===== src/rtl/div_if.sv =====
// Operand/result bundle between the divider and its requester.
// The requester drives start/data_in; the divider drives status and results.
interface div_if #(
  parameter int WIDTH = 16
);
  logic             start;
  logic [WIDTH-1:0] data_in;
  logic             busy;
  logic             done;
  logic             div_by_zero;
  logic [WIDTH-1:0] quotient;
  logic [WIDTH-1:0] remainder;

  modport master (
    output start,
    output data_in,
    input  busy,
    input  done,
    input  div_by_zero,
    input  quotient,
    input  remainder
  );

  modport slave (
    input  start,
    input  data_in,
    output busy,
    output done,
    output div_by_zero,
    output quotient,
    output remainder
  );
endinterface


===== src/rtl/div_controller_dp.sv =====
// Sequential unsigned divider by repeated subtraction; operands arrive serially
// on data_in (dividend, then divisor) and the controller FSM shares this module.
module div_controller_dp #(
  parameter int WIDTH = 16
) (
  input  logic  clk,
  input  logic  rst,
  div_if.slave  bus
);

  typedef enum logic [2:0] {
    IDLE   = 3'd0,
    LOAD_A = 3'd1,
    LOAD_B = 3'd2,
    CHECK  = 3'd3,
    SUB    = 3'd4,
    DONE   = 3'd5
  } state_t;

  state_t           state;
  logic [WIDTH-1:0] q_r;
  logic [WIDTH-1:0] r_r;
  logic [WIDTH-1:0] b_r;
  logic             dbz_r;
  logic             can_sub;

  // Full-width unsigned compare; the subtraction below is guarded by it, so R never underflows.
  assign can_sub = (r_r >= b_r);

  always_ff @(posedge clk) begin
    if (rst) begin
      state <= IDLE;
      q_r   <= '0;
      r_r   <= '0;
      b_r   <= '0;
      dbz_r <= 1'b0;
    end else begin
      case (state)
        IDLE: begin
          if (bus.start) begin
            state <= LOAD_A;
            dbz_r <= 1'b0;
          end
        end
        LOAD_A: begin
          r_r   <= bus.data_in;
          q_r   <= '0;
          state <= LOAD_B;
        end
        LOAD_B: begin
          b_r   <= bus.data_in;
          state <= CHECK;
        end
        CHECK: begin
          if (b_r == '0) begin
            dbz_r <= 1'b1;
            state <= DONE;
          end else begin
            state <= SUB;
          end
        end
        SUB: begin
          if (can_sub) begin
            r_r <= r_r - b_r;
            q_r <= q_r + WIDTH'(1);
          end else begin
            state <= DONE;
          end
        end
        DONE: begin
          // Results are held until start drops; no automatic restart.
          if (!bus.start) state <= IDLE;
        end
        default: state <= IDLE;
      endcase
    end
  end

  assign bus.busy        = (state == LOAD_A) || (state == LOAD_B) ||
                           (state == CHECK)  || (state == SUB);
  assign bus.done        = (state == DONE);
  assign bus.div_by_zero = dbz_r;
  assign bus.quotient    = q_r;
  assign bus.remainder   = r_r;

endmodule


===== src/flat_wrapper.sv =====
// flat-port wrapper written by rule: the top's interface ports become plain ports
module div_controller_dp_flat 
#(
  parameter int WIDTH = 16
)
  (clk, rst, bus_start, bus_data_in, bus_busy, bus_done, bus_div_by_zero, bus_quotient, bus_remainder);
  div_if #(.WIDTH(WIDTH)) bus_i ();
  input  logic clk;
  input  logic rst;
  input wire logic [$bits(bus_i.start)-1:0] bus_start;
  input wire logic [$bits(bus_i.data_in)-1:0] bus_data_in;
  output wire logic [$bits(bus_i.busy)-1:0] bus_busy;
  output wire logic [$bits(bus_i.done)-1:0] bus_done;
  output wire logic [$bits(bus_i.div_by_zero)-1:0] bus_div_by_zero;
  output wire logic [$bits(bus_i.quotient)-1:0] bus_quotient;
  output wire logic [$bits(bus_i.remainder)-1:0] bus_remainder;
  assign bus_i.start = bus_start;
  assign bus_i.data_in = bus_data_in;
  assign bus_busy = bus_i.busy;
  assign bus_done = bus_i.done;
  assign bus_div_by_zero = bus_i.div_by_zero;
  assign bus_quotient = bus_i.quotient;
  assign bus_remainder = bus_i.remainder;
  div_controller_dp #(.WIDTH(WIDTH)) u_core (.clk(clk), .rst(rst), .bus(bus_i));
endmodule

===== config.mk =====
export PLATFORM = asap7
export DESIGN_NAME = div_controller_dp_flat
export DESIGN_NICKNAME = d
export VERILOG_FILES = /design/src/rtl/div_if.sv /design/src/rtl/div_controller_dp.sv /design/src/flat_wrapper.sv
export SDC_FILE = /design/constraint.sdc
export NUM_CORES = 1
export LEC_CHECK = 0
export ABC_AREA = 1
export BUFFER_PORTS_ARGS = -buffer_cell BUFx2_ASAP7_75t_R
export CELL_PAD_IN_SITES_DETAIL_PLACEMENT = 0
export CELL_PAD_IN_SITES_GLOBAL_PLACEMENT = 1
export CORE_MARGIN = 1
export CORE_UTILIZATION = 46
export CORNER = BC
export CTS_CLUSTER_DIAMETER = 25
export DETAILED_ROUTE_END_ITERATION = 10
export PLACE_DENSITY_LB_ADDON = 0.12
export SLEW_MARGIN = 20
export SYNTH_ARGS = -nofsm -noshare
export SYNTH_HDL_FRONTEND = slang
export SYNTH_SLANG_ARGS = --single-unit

===== constraint.sdc =====
# times in ps, capacitances in fF
create_clock -name clk -period 340 [get_ports clk]
set_clock_uncertainty 5 [all_clocks]
set_input_delay 0 -clock clk [delete_from_list [all_inputs] [get_ports clk]]
set_output_delay 0 -clock clk [all_outputs]
set_load 10 [all_outputs]

==> impl_metrics.ini, run 1 <==
[yosys]
ys.flop_type = DFFHQNx1
syn-cell-area_um2 = 60.2
synth-simple-area-share_pct = 29.1
synth-xor-area-share_pct = 5.60
synthAdderAreaFrac_pct = 0.339
synth_top_area_share_pct = 25.2
synth_nets = 549
synth.area.top_cells = DFFHQNx1 25%, AOI21x1 14%, NAND2x1 13%
synthArstFlopShare_pct = 0
synth-compound-area-share_pct = 30.5
yosys.area.top_type = DFFHQNx1
ys_warn_count = 1
syn-instance-count = 529
synth_seq_area_share_pct = 25.2
synth_comb_area_leader = compound AO/OA/AOI/OAI gates
synth_seq_cells = 52
syn_avg_cell_area_um2 = 0.114
yosysUniqueCellTypes = 30

[sta]
worst_pin_slew_ps = 92.5
rsz0062_at_grt = false
period_share_pct = 88.4
maxSlewViolCount = 0
fmax_ghz = 3.33
finalHoldViolCount = 0
finalSetupViolCount = 0
layout_min_cycle_time_ps = 301
relSlewSlack_pct = 71.1
timing.final.ws_setup_ps = 39.3
finalSetupTns_ps = 0

[worst_setup_path]
critPathMaxFanout = 21
r2r_end = u_core.bus.remainder[6]
rr_worst_depth = 12
startpoint = u_core.b_r[1]
end_kind = flop
r2r-start = u_core.b_r[1]
path_class = reg -> reg
endpoint = u_core.bus.remainder[6]
arrival_ps = 334
r2r_slack_ps = 39
crit_required_ps = 374
critPathLaunchType = flop

[route]
drc_errors = 0
final_antenna_net_count = 0
dr.pass1.iters = 3
wl_per_cell_um = 1.76
drt_iter0_drc = 37
vias = 4662
via_per_inst = 6.40
routed_wl_um = 1280

[cts]
cts.clk_slew.worst_paths_ps = 22
clock-root-buffer = BUFx4
cts_sinks = 52
cts_max_level = 2
clockBufferDepth = 2
cts_resized = 0
clk_latency_ps = 46
cts_tree = done
cts_buffers = 5

[layout]
seqCellArea_um2 = 15.2
drive_gt1_share_pct = 33.7
nFillCells = 805
multi_input_area_um2 = 39.4
final_cell_area_um2 = 71.5
fin_nets = 664
area_growth_pct = 18.8
n_antenna_cell = 0

[placed_design]
post-place-ws_ps = 50.7
place_congestion = 0.568
port_buffers = 53
dpl.hpwl_um = 925
place_area_um2 = 65.3

[floorplanning]
die_h_um = 13.4
ioPinCount = 54
start_util_pct = 46.6
design.core.area_um2 = 129
rows = 42
die_width_um = 13.4
fp.dieArea_um2 = 180

[grt]
grtUsageTotal_pct = 9.13
grt_pass1_wl_um = 2110
grt_pass1_vias = 4507
grt_max_degree = 28
gr-total-overflow = 0

[power]
vdd_drop_max_mv = 7.75
power.static_leakage_nw = 44.8
internal_power_mw = 1.03
p_per_area_mw_per_mm2 = 30900
power_frac_comb_pct = 73.4
switchingPower_mw = 1.18
power_frac_seq_pct = 18.6
p_clk_share_pct = 7.9
power.total_mw = 2.21
switching_share_pct = 53.2

[min_path]
holdCritPathClass = in -> reg
hp-start = bus_data_in[13]

[run]
max_cap_viol_count = 0

[status]
status = complete, no violations
[registers in the layout (all words and copies together), names as in the netlist]
signal and cells:
u_core.bus.remainder 16, u_core.bus.div_by_zero 1, u_core.b_r 16, u_core.state 3, u_core.bus.quotient 16
[critical path: stages (launching register included)]
cell	delay (ps)
DFFHQNx1	55
INVx1	23
FAx1	29
INVx1	16
NOR2x1	11
OAI21x1	13
OAI21x1	24
AOI21x1	13
OAI21x1	16
BUFx3	36
OAI21x1	14
AOI21x1	11
BUFx2	15
[placed cells by master (no fill, tap or decap), types with 2 or more instances in the layout]
master	n
NAND2x1	88
OAI21x1	45
BUFx4	5
XOR2x2	15
BUFx3	6
NOR3x1	5
INVx1	70
BUFx2	121
AOI22x1	2
OA211x2	8
AND4x1	5
NOR2x1	50
AO21x1	15
AOI21x1	71
OR4x1	2
OA21x2	18
INVx2	11
NAND3x1	4
AND2x2	20
XNOR2x2	6
DFFHQNx1	52
AND3x1	15
[cell families after synthesis]
group	Yosys count
XOR/XNOR	21
buffers and inverters	102
adder cells (fa/ha/maj)	1
AND/OR/NAND/NOR	191
flip-flops	52
AO/OA/AOI/OAI	162
[cell usage after synthesis (5+ instances only)]
cell	number
NAND2x1	88
AOI21x1	71
INVx1	70
DFFHQNx1	52
NOR2x1	50
OAI21x1	45
AND2x2	20
OA21x2	18
AND3x1	15
AO21x1	15
XOR2x2	15
BUFx2	11
INVx2	11
OA211x2	8
XNOR2x2	6
AND4x1	5
BUFx3	5
NOR3x1	5
[metal layers]
| metal | GRT usage (%) | part of all wire, % | wire length, um | vias to the layer above |
|---|---|---|---|---|
| M1 | - | - | - | 1924 |
| M2 | 20.7 | 41 | 527 | 2552 |
| M3 | 19.0 | 50 | 647 | 150 |
| M4 | 2.26 | 6.0 | 77 | 36 |
| M5 | 2.18 | 2.5 | 32 | 0 |
| M6 | 0 | 0 | 0 | 0 |
| M7 | 0 | 0 | 0 | - |
[how the worst min path moves through the flow]
stage	to	slack [ps]	cells past startpoint
5_1_grt	u_core.bus.remainder[2]	2	6
6_report	u_core.bus.remainder[13]	1	6
3_3_place_gp	u_core.b_r[2]	13	3
4_1_cts	u_core.bus.remainder[13]	0.1	6
2_1_floorplan	u_core.b_r[11]	-2	2
3_5_place_dp	u_core.b_r[2]	13	3
[area by class of cell]
| type | instances | area share, % |
|---|---|---|
| multi-input combinational | 375 | 55.1 |
| sequential | 52 | 21.2 |
| timing repair buffer | 128 | 13.3 |
| inverter | 82 | 5.28 |
| tap | 84 | 3.43 |
| clock buffer | 7 | 1.65 |
[power by group through the flow]
stage | combinational, mW | clock, mW | sequential (mW)
3_3_place_gp | 1.58 | 0 | 0.422
5_1_grt | 1.70 | 0.183 | 0.418
3_5_place_dp | 1.58 | 0 | 0.423
6_report | 1.62 | 0.175 | 0.412
4_1_cts | 1.63 | 0.177 | 0.412
2_1_floorplan | 1.45 | 0 | 0.406
[stage by stage]
stage / utilization (%) / hold WS [ps] / instances
final: 55.3 / 1.08 / 728
after global routing: 55.3 / 1.72 / 728
after CTS: 55.3 / 0.124 / 728
after detailed placement: 50.6 / 13.2 / 653
after global placement: 50.6 / 13.2 / 653
after floorplan: - / -2.24 / 529
[timing repair]
action / 4_1_cts / 5_1_grt
setup buffers: 0 / 0
endpoints found under the setup margin: 0 / 0
hold buffers: 68 / 0
hold endpoints to repair: 46 / 0
No activity file was read; power rests on OpenSTA's default activity.
==> inputs of run 2 (changes only) <==
- MAX_ROUTING_LAYER: unset -> M5
==> impl_metrics.ini, run 2 (same netlist as run 1, synthesis figures left out) <==
[floorplanning]
ioPinCount = 54
fp.dieArea_um2 = 180
rows = 42
die_h_um = 13.4
start_util_pct = 46.6
design.core.area_um2 = 129
die_width_um = 13.4

[route]
wl_m4_um = 71
wl_m3_um = 629
wl_per_cell_um = 1.74
drc_errors = 0
vias = 4642
dr.pass1.iters = 3
final_antenna_net_count = 0
drt-m2-wl_um = 534
routed_wl_um = 1270
drt_iter0_drc = 70
top_layer = M5
via_per_inst = 6.38

[worst_setup_path]
path_class = reg -> reg
critPathLaunchType = flop
critPathMaxFanout = 21
rr_worst_depth = 12
crit_required_ps = 374
end_kind = flop
arrival_ps = 329

[status]
status = complete, no violations

[cts]
cts_buffers = 5
clock-root-buffer = BUFx4
cts_max_level = 2
cts_hold_buf = 68
cts_resized = 0
clk_latency_ps = 46
cts_tree = done
cts_sinks = 52
cts.clk_slew.worst_paths_ps = 23
cts_setup_buffers = 0
clockBufferDepth = 2

[sta]
finalHoldViolCount = 0
finalSetupViolCount = 0
period_share_pct = 86.9
fmax_ghz = 3.39
timing.final.ws_setup_ps = 44.6
maxSlewViolCount = 0
finalSetupTns_ps = 0
relSlewSlack_pct = 70.1
layout_min_cycle_time_ps = 295
rsz0062_at_grt = false
worst_pin_slew_ps = 95.6

[placed_design]
port_buffers = 53
dpl.hpwl_um = 925
post-place-ws_ps = 50.8
place_area_um2 = 65.3
place_congestion = 0.605

[power]
switchingPower_mw = 1.18
p_per_area_mw_per_mm2 = 30400
p_clk_share_pct = 5.9
switching_share_pct = 54.4
power.static_leakage_nw = 44.3
power_frac_comb_pct = 75.1
vdd_drop_max_mv = 7.63
internal_power_mw = 0.985
power_frac_seq_pct = 19.1

[grt]
grt_max_degree = 28
grt_pass1_vias = 4378
gr-total-overflow = 0
grtUsageTotal_pct = 11.7
grt_pass1_wl_um = 2070

[run]
max_cap_viol_count = 0

[layout]
drive_gt1_share_pct = 33.7
multi_input_area_um2 = 39.4
n_antenna_cell = 0
final_cell_area_um2 = 71.0
fin_nets = 664
area_growth_pct = 18.1
nFillCells = 762
seqCellArea_um2 = 15.2
most-common-layout-cells = 121 x BUFx2, 88 x NAND2x1, 71 x AOI21x1, 70 x INVx1, 52 x DFFHQNx1
final_common_cell = BUFx2

[min_path]
whs_path_depth = 6
holdCritPathClass = in -> reg
[run 2: worst paths after layout]
check,end,startpoint,slack (ps)
worst max-delay path,u_core.bus.remainder[6],u_core.b_r[1],45
worst min-delay path,u_core.bus.remainder[13],bus_data_in[13],2
worst max register to register,u_core.bus.remainder[6],u_core.b_r[1],45
worst min register to register,u_core.b_r[8],u_core.b_r[8],40
[run 2: critical path: stages (launching register included)]
cell      delay (ps)
DFFHQNx1          56
INVx1             23
FAx1              29
INVx1             16
NOR2x1            11
OAI21x1           12
OAI21x1           24
AOI21x1           13
OAI21x1           16
BUFx3             38
OAI21x1           14
AOI21x1           11
BUFx2             15
[run 2: power by group through the flow]
stage          logic (mW)  registers [mW]  clock network [mW]
6_report             1.62           0.412               0.127
5_1_grt              1.70           0.417               0.134
4_1_cts              1.63           0.412               0.128
3_5_place_dp         1.58           0.423                   0
3_3_place_gp         1.58           0.422                   0
2_1_floorplan        1.45           0.406                   0
[run 2: routing by layer]
layer | vias up | GRT usage [%]
M1 | 1924 | -
M2 | 2511 | 21.1
M3 | 171 | 18.3
M4 | 36 | 1.64
M5 | 0 | 2.20
M6 | 0 | -
M7 | - | -
[run 2: metrics by stage]
stage          total power, mW  util, %  hold slack, ps  instances
4_1_cts                   2.17     55.0           0.295        728
2_1_floorplan             1.86        -           -2.24        529
3_3_place_gp              2.00     50.6            13.3        653
3_5_place_dp              2.01     50.6            13.1        653
6_report                  2.16     55.0            1.67        728
5_1_grt                   2.25     55.0            1.50        728
[run 2: final cells by class]
class / instances / share of cell area (%)
timing repair buffer: 128 / 13.4
tap: 84 / 3.45
inverter: 82 / 5.32
clock buffer: 6 / 0.883
clock inverter: 1 / 0.144
multi-input combinational: 375 / 55.5
sequential: 52 / 21.3
==> inputs of run 3 (changes only) <==
- CORE_MARGIN: 1 -> 0.75
==> impl_metrics.ini, run 3 (same netlist as run 1, synthesis figures left out) <==
[route]
drt_iter0_drc = 64
drc_errors = 0
vias = 4629
wl_per_cell_um = 1.69
dr.pass1.iters = 3
final_antenna_net_count = 0
routed_wl_um = 1230
via_per_inst = 6.37

[power]
power.total_mw = 2.15
p_per_area_mw_per_mm2 = 30400
power.static_leakage_nw = 44.1
vdd_drop_max_mv = 7.33

[layout]
most-common-layout-cells = 120 x BUFx2, 88 x NAND2x1, 71 x AOI21x1, 70 x INVx1, 52 x DFFHQNx1
area_growth_pct = 17.9
n_antenna_cell = 0
fin_nets = 663
final_common_cell = BUFx2
drive_gt1_share_pct = 33.6
final_cell_count_no_fill = 727
final_cell_area_um2 = 70.9

[worst_setup_path]
crit_slowest_cell = DFFHQNx1
end_kind = flop
cp_common_cell = OAI21x1
arrival_ps = 339
critPathMaxFanout = 27
critPathLaunchType = flop
crit_required_ps = 374
path_buf_inv = 4
critPathTopFamily = buffers and inverters
crit_chain = INVx1 > FAx1 > INVx1 > NOR2x1 > OAI21x1 > OAI21x1 > AOI21x1 > OAI21x1 > BUFx3 > OAI21x1 > AOI21x1 > BUFx2
path_class = reg -> reg
cpPeakStageDelay_ps = 54

[min_path]
holdCritPathClass = in -> reg

[placed_design]
port_buffers = 53
place_congestion = 0.629
dp.cells = 653
post-place-ws_ps = 45.2
place_area_um2 = 65.3
dpl.hpwl_um = 916

[floorplanning]
design.core.area_um2 = 129
fp.dieArea_um2 = 167
rows = 42
die_width_um = 12.9
ioPinCount = 54
die_h_um = 12.9
start_util_pct = 46.6

[grt]
grt_max_degree = 28
grt_pass1_vias = 4426
grtUsageTotal_pct = 12.5
grt_pass1_wl_um = 2030
gr-total-overflow = 0

[sta]
timing.final.ws_setup_ps = 35.2
worst_pin_slew_ps = 94.9
finalSetupViolCount = 0
maxSlewViolCount = 0
period_share_pct = 89.6
rsz0062_at_grt = false
fmax_ghz = 3.28
relSlewSlack_pct = 70.3
layout_min_cycle_time_ps = 305
finalHoldViolCount = 0
finalSetupTns_ps = 0

[cts]
cts.clk_slew.worst_paths_ps = 22
cts_setup_buffers = 0
cts_hold_buf = 67
cts_tree = done
cts_buffers = 5
cts_resized = 0
cts_max_level = 2
clk_latency_ps = 46
clockBufferDepth = 2
clock-root-buffer = BUFx4
cts_sinks = 52

[run]
max_cap_viol_count = 0

[status]
status = complete, no violations
-- run 3: cell types whose count changed in the layout (fill, tap and decap cells not counted), sizes merged --
cell	before	now
BUF	134	133
-- run 3: worst register-to-register path, stage by stage (launching register included) --
cell and delay [ps]:
DFFHQNx1 54, INVx1 24, FAx1 31, INVx1 17, NOR2x1 12, OAI21x1 12
OAI21x1 24, AOI21x1 14, OAI21x1 16, BUFx3 41, OAI21x1 22, AOI21x1 12
BUFx2 15
-- run 3: worst paths after layout --
kind / from / slack (ps) / depth (start not counted) / end
max reg2reg: u_core.b_r[1] / 35 / 12 / u_core.bus.remainder[6]
min reg2reg: u_core.b_r[8] / 40 / 1 / u_core.b_r[8]
max: u_core.b_r[1] / 35 / 12 / u_core.bus.remainder[6]
min: bus_data_in[4] / 1 / 6 / u_core.bus.remainder[4]
-- run 3: routing by layer --
layer | GRT usage (%) | share of wire (%) | vias to the layer above | wire length [um]
M6 | - | 0 | 0 | 0
M7 | - | 0 | - | 0
M5 | 2.91 | 3.0 | 0 | 37
M3 | 19.8 | 50 | 154 | 610
M2 | 21.9 | 43 | 2516 | 528
M4 | 1.79 | 4.5 | 37 | 55
M1 | - | - | 1922 | -
-- run 3: stage by stage --
step	hold WS [ps]	utilization [%]
4_1_cts	0.0880	54.9
5_1_grt	0.374	54.9
2_1_floorplan	-2.24	-
6_report	1.27	54.9
3_3_place_gp	13.3	50.5
3_5_place_dp	13.1	50.5
-- run 3: power breakdown --
group | leakage [nW] | internal (mW) | total, mW | switching (mW)
registers | 8.52 | 0.333 | 0.411 | 0.0781
clock network | 0.549 | 0.0453 | 0.125 | 0.0796
logic | 35.1 | 0.605 | 1.62 | 1.01
total | 44.1 | 0.983 | 2.15 | 1.17
-- run 3: final cells by class --
cell class                 count  area, um^2
fill                         800        58.3
multi-input combinational    375        39.4
sequential                    52        15.2
timing repair buffer         127        9.36
inverter                      82        3.78
tap                           84        2.45
clock buffer                   6       0.627
clock inverter                 1       0.102
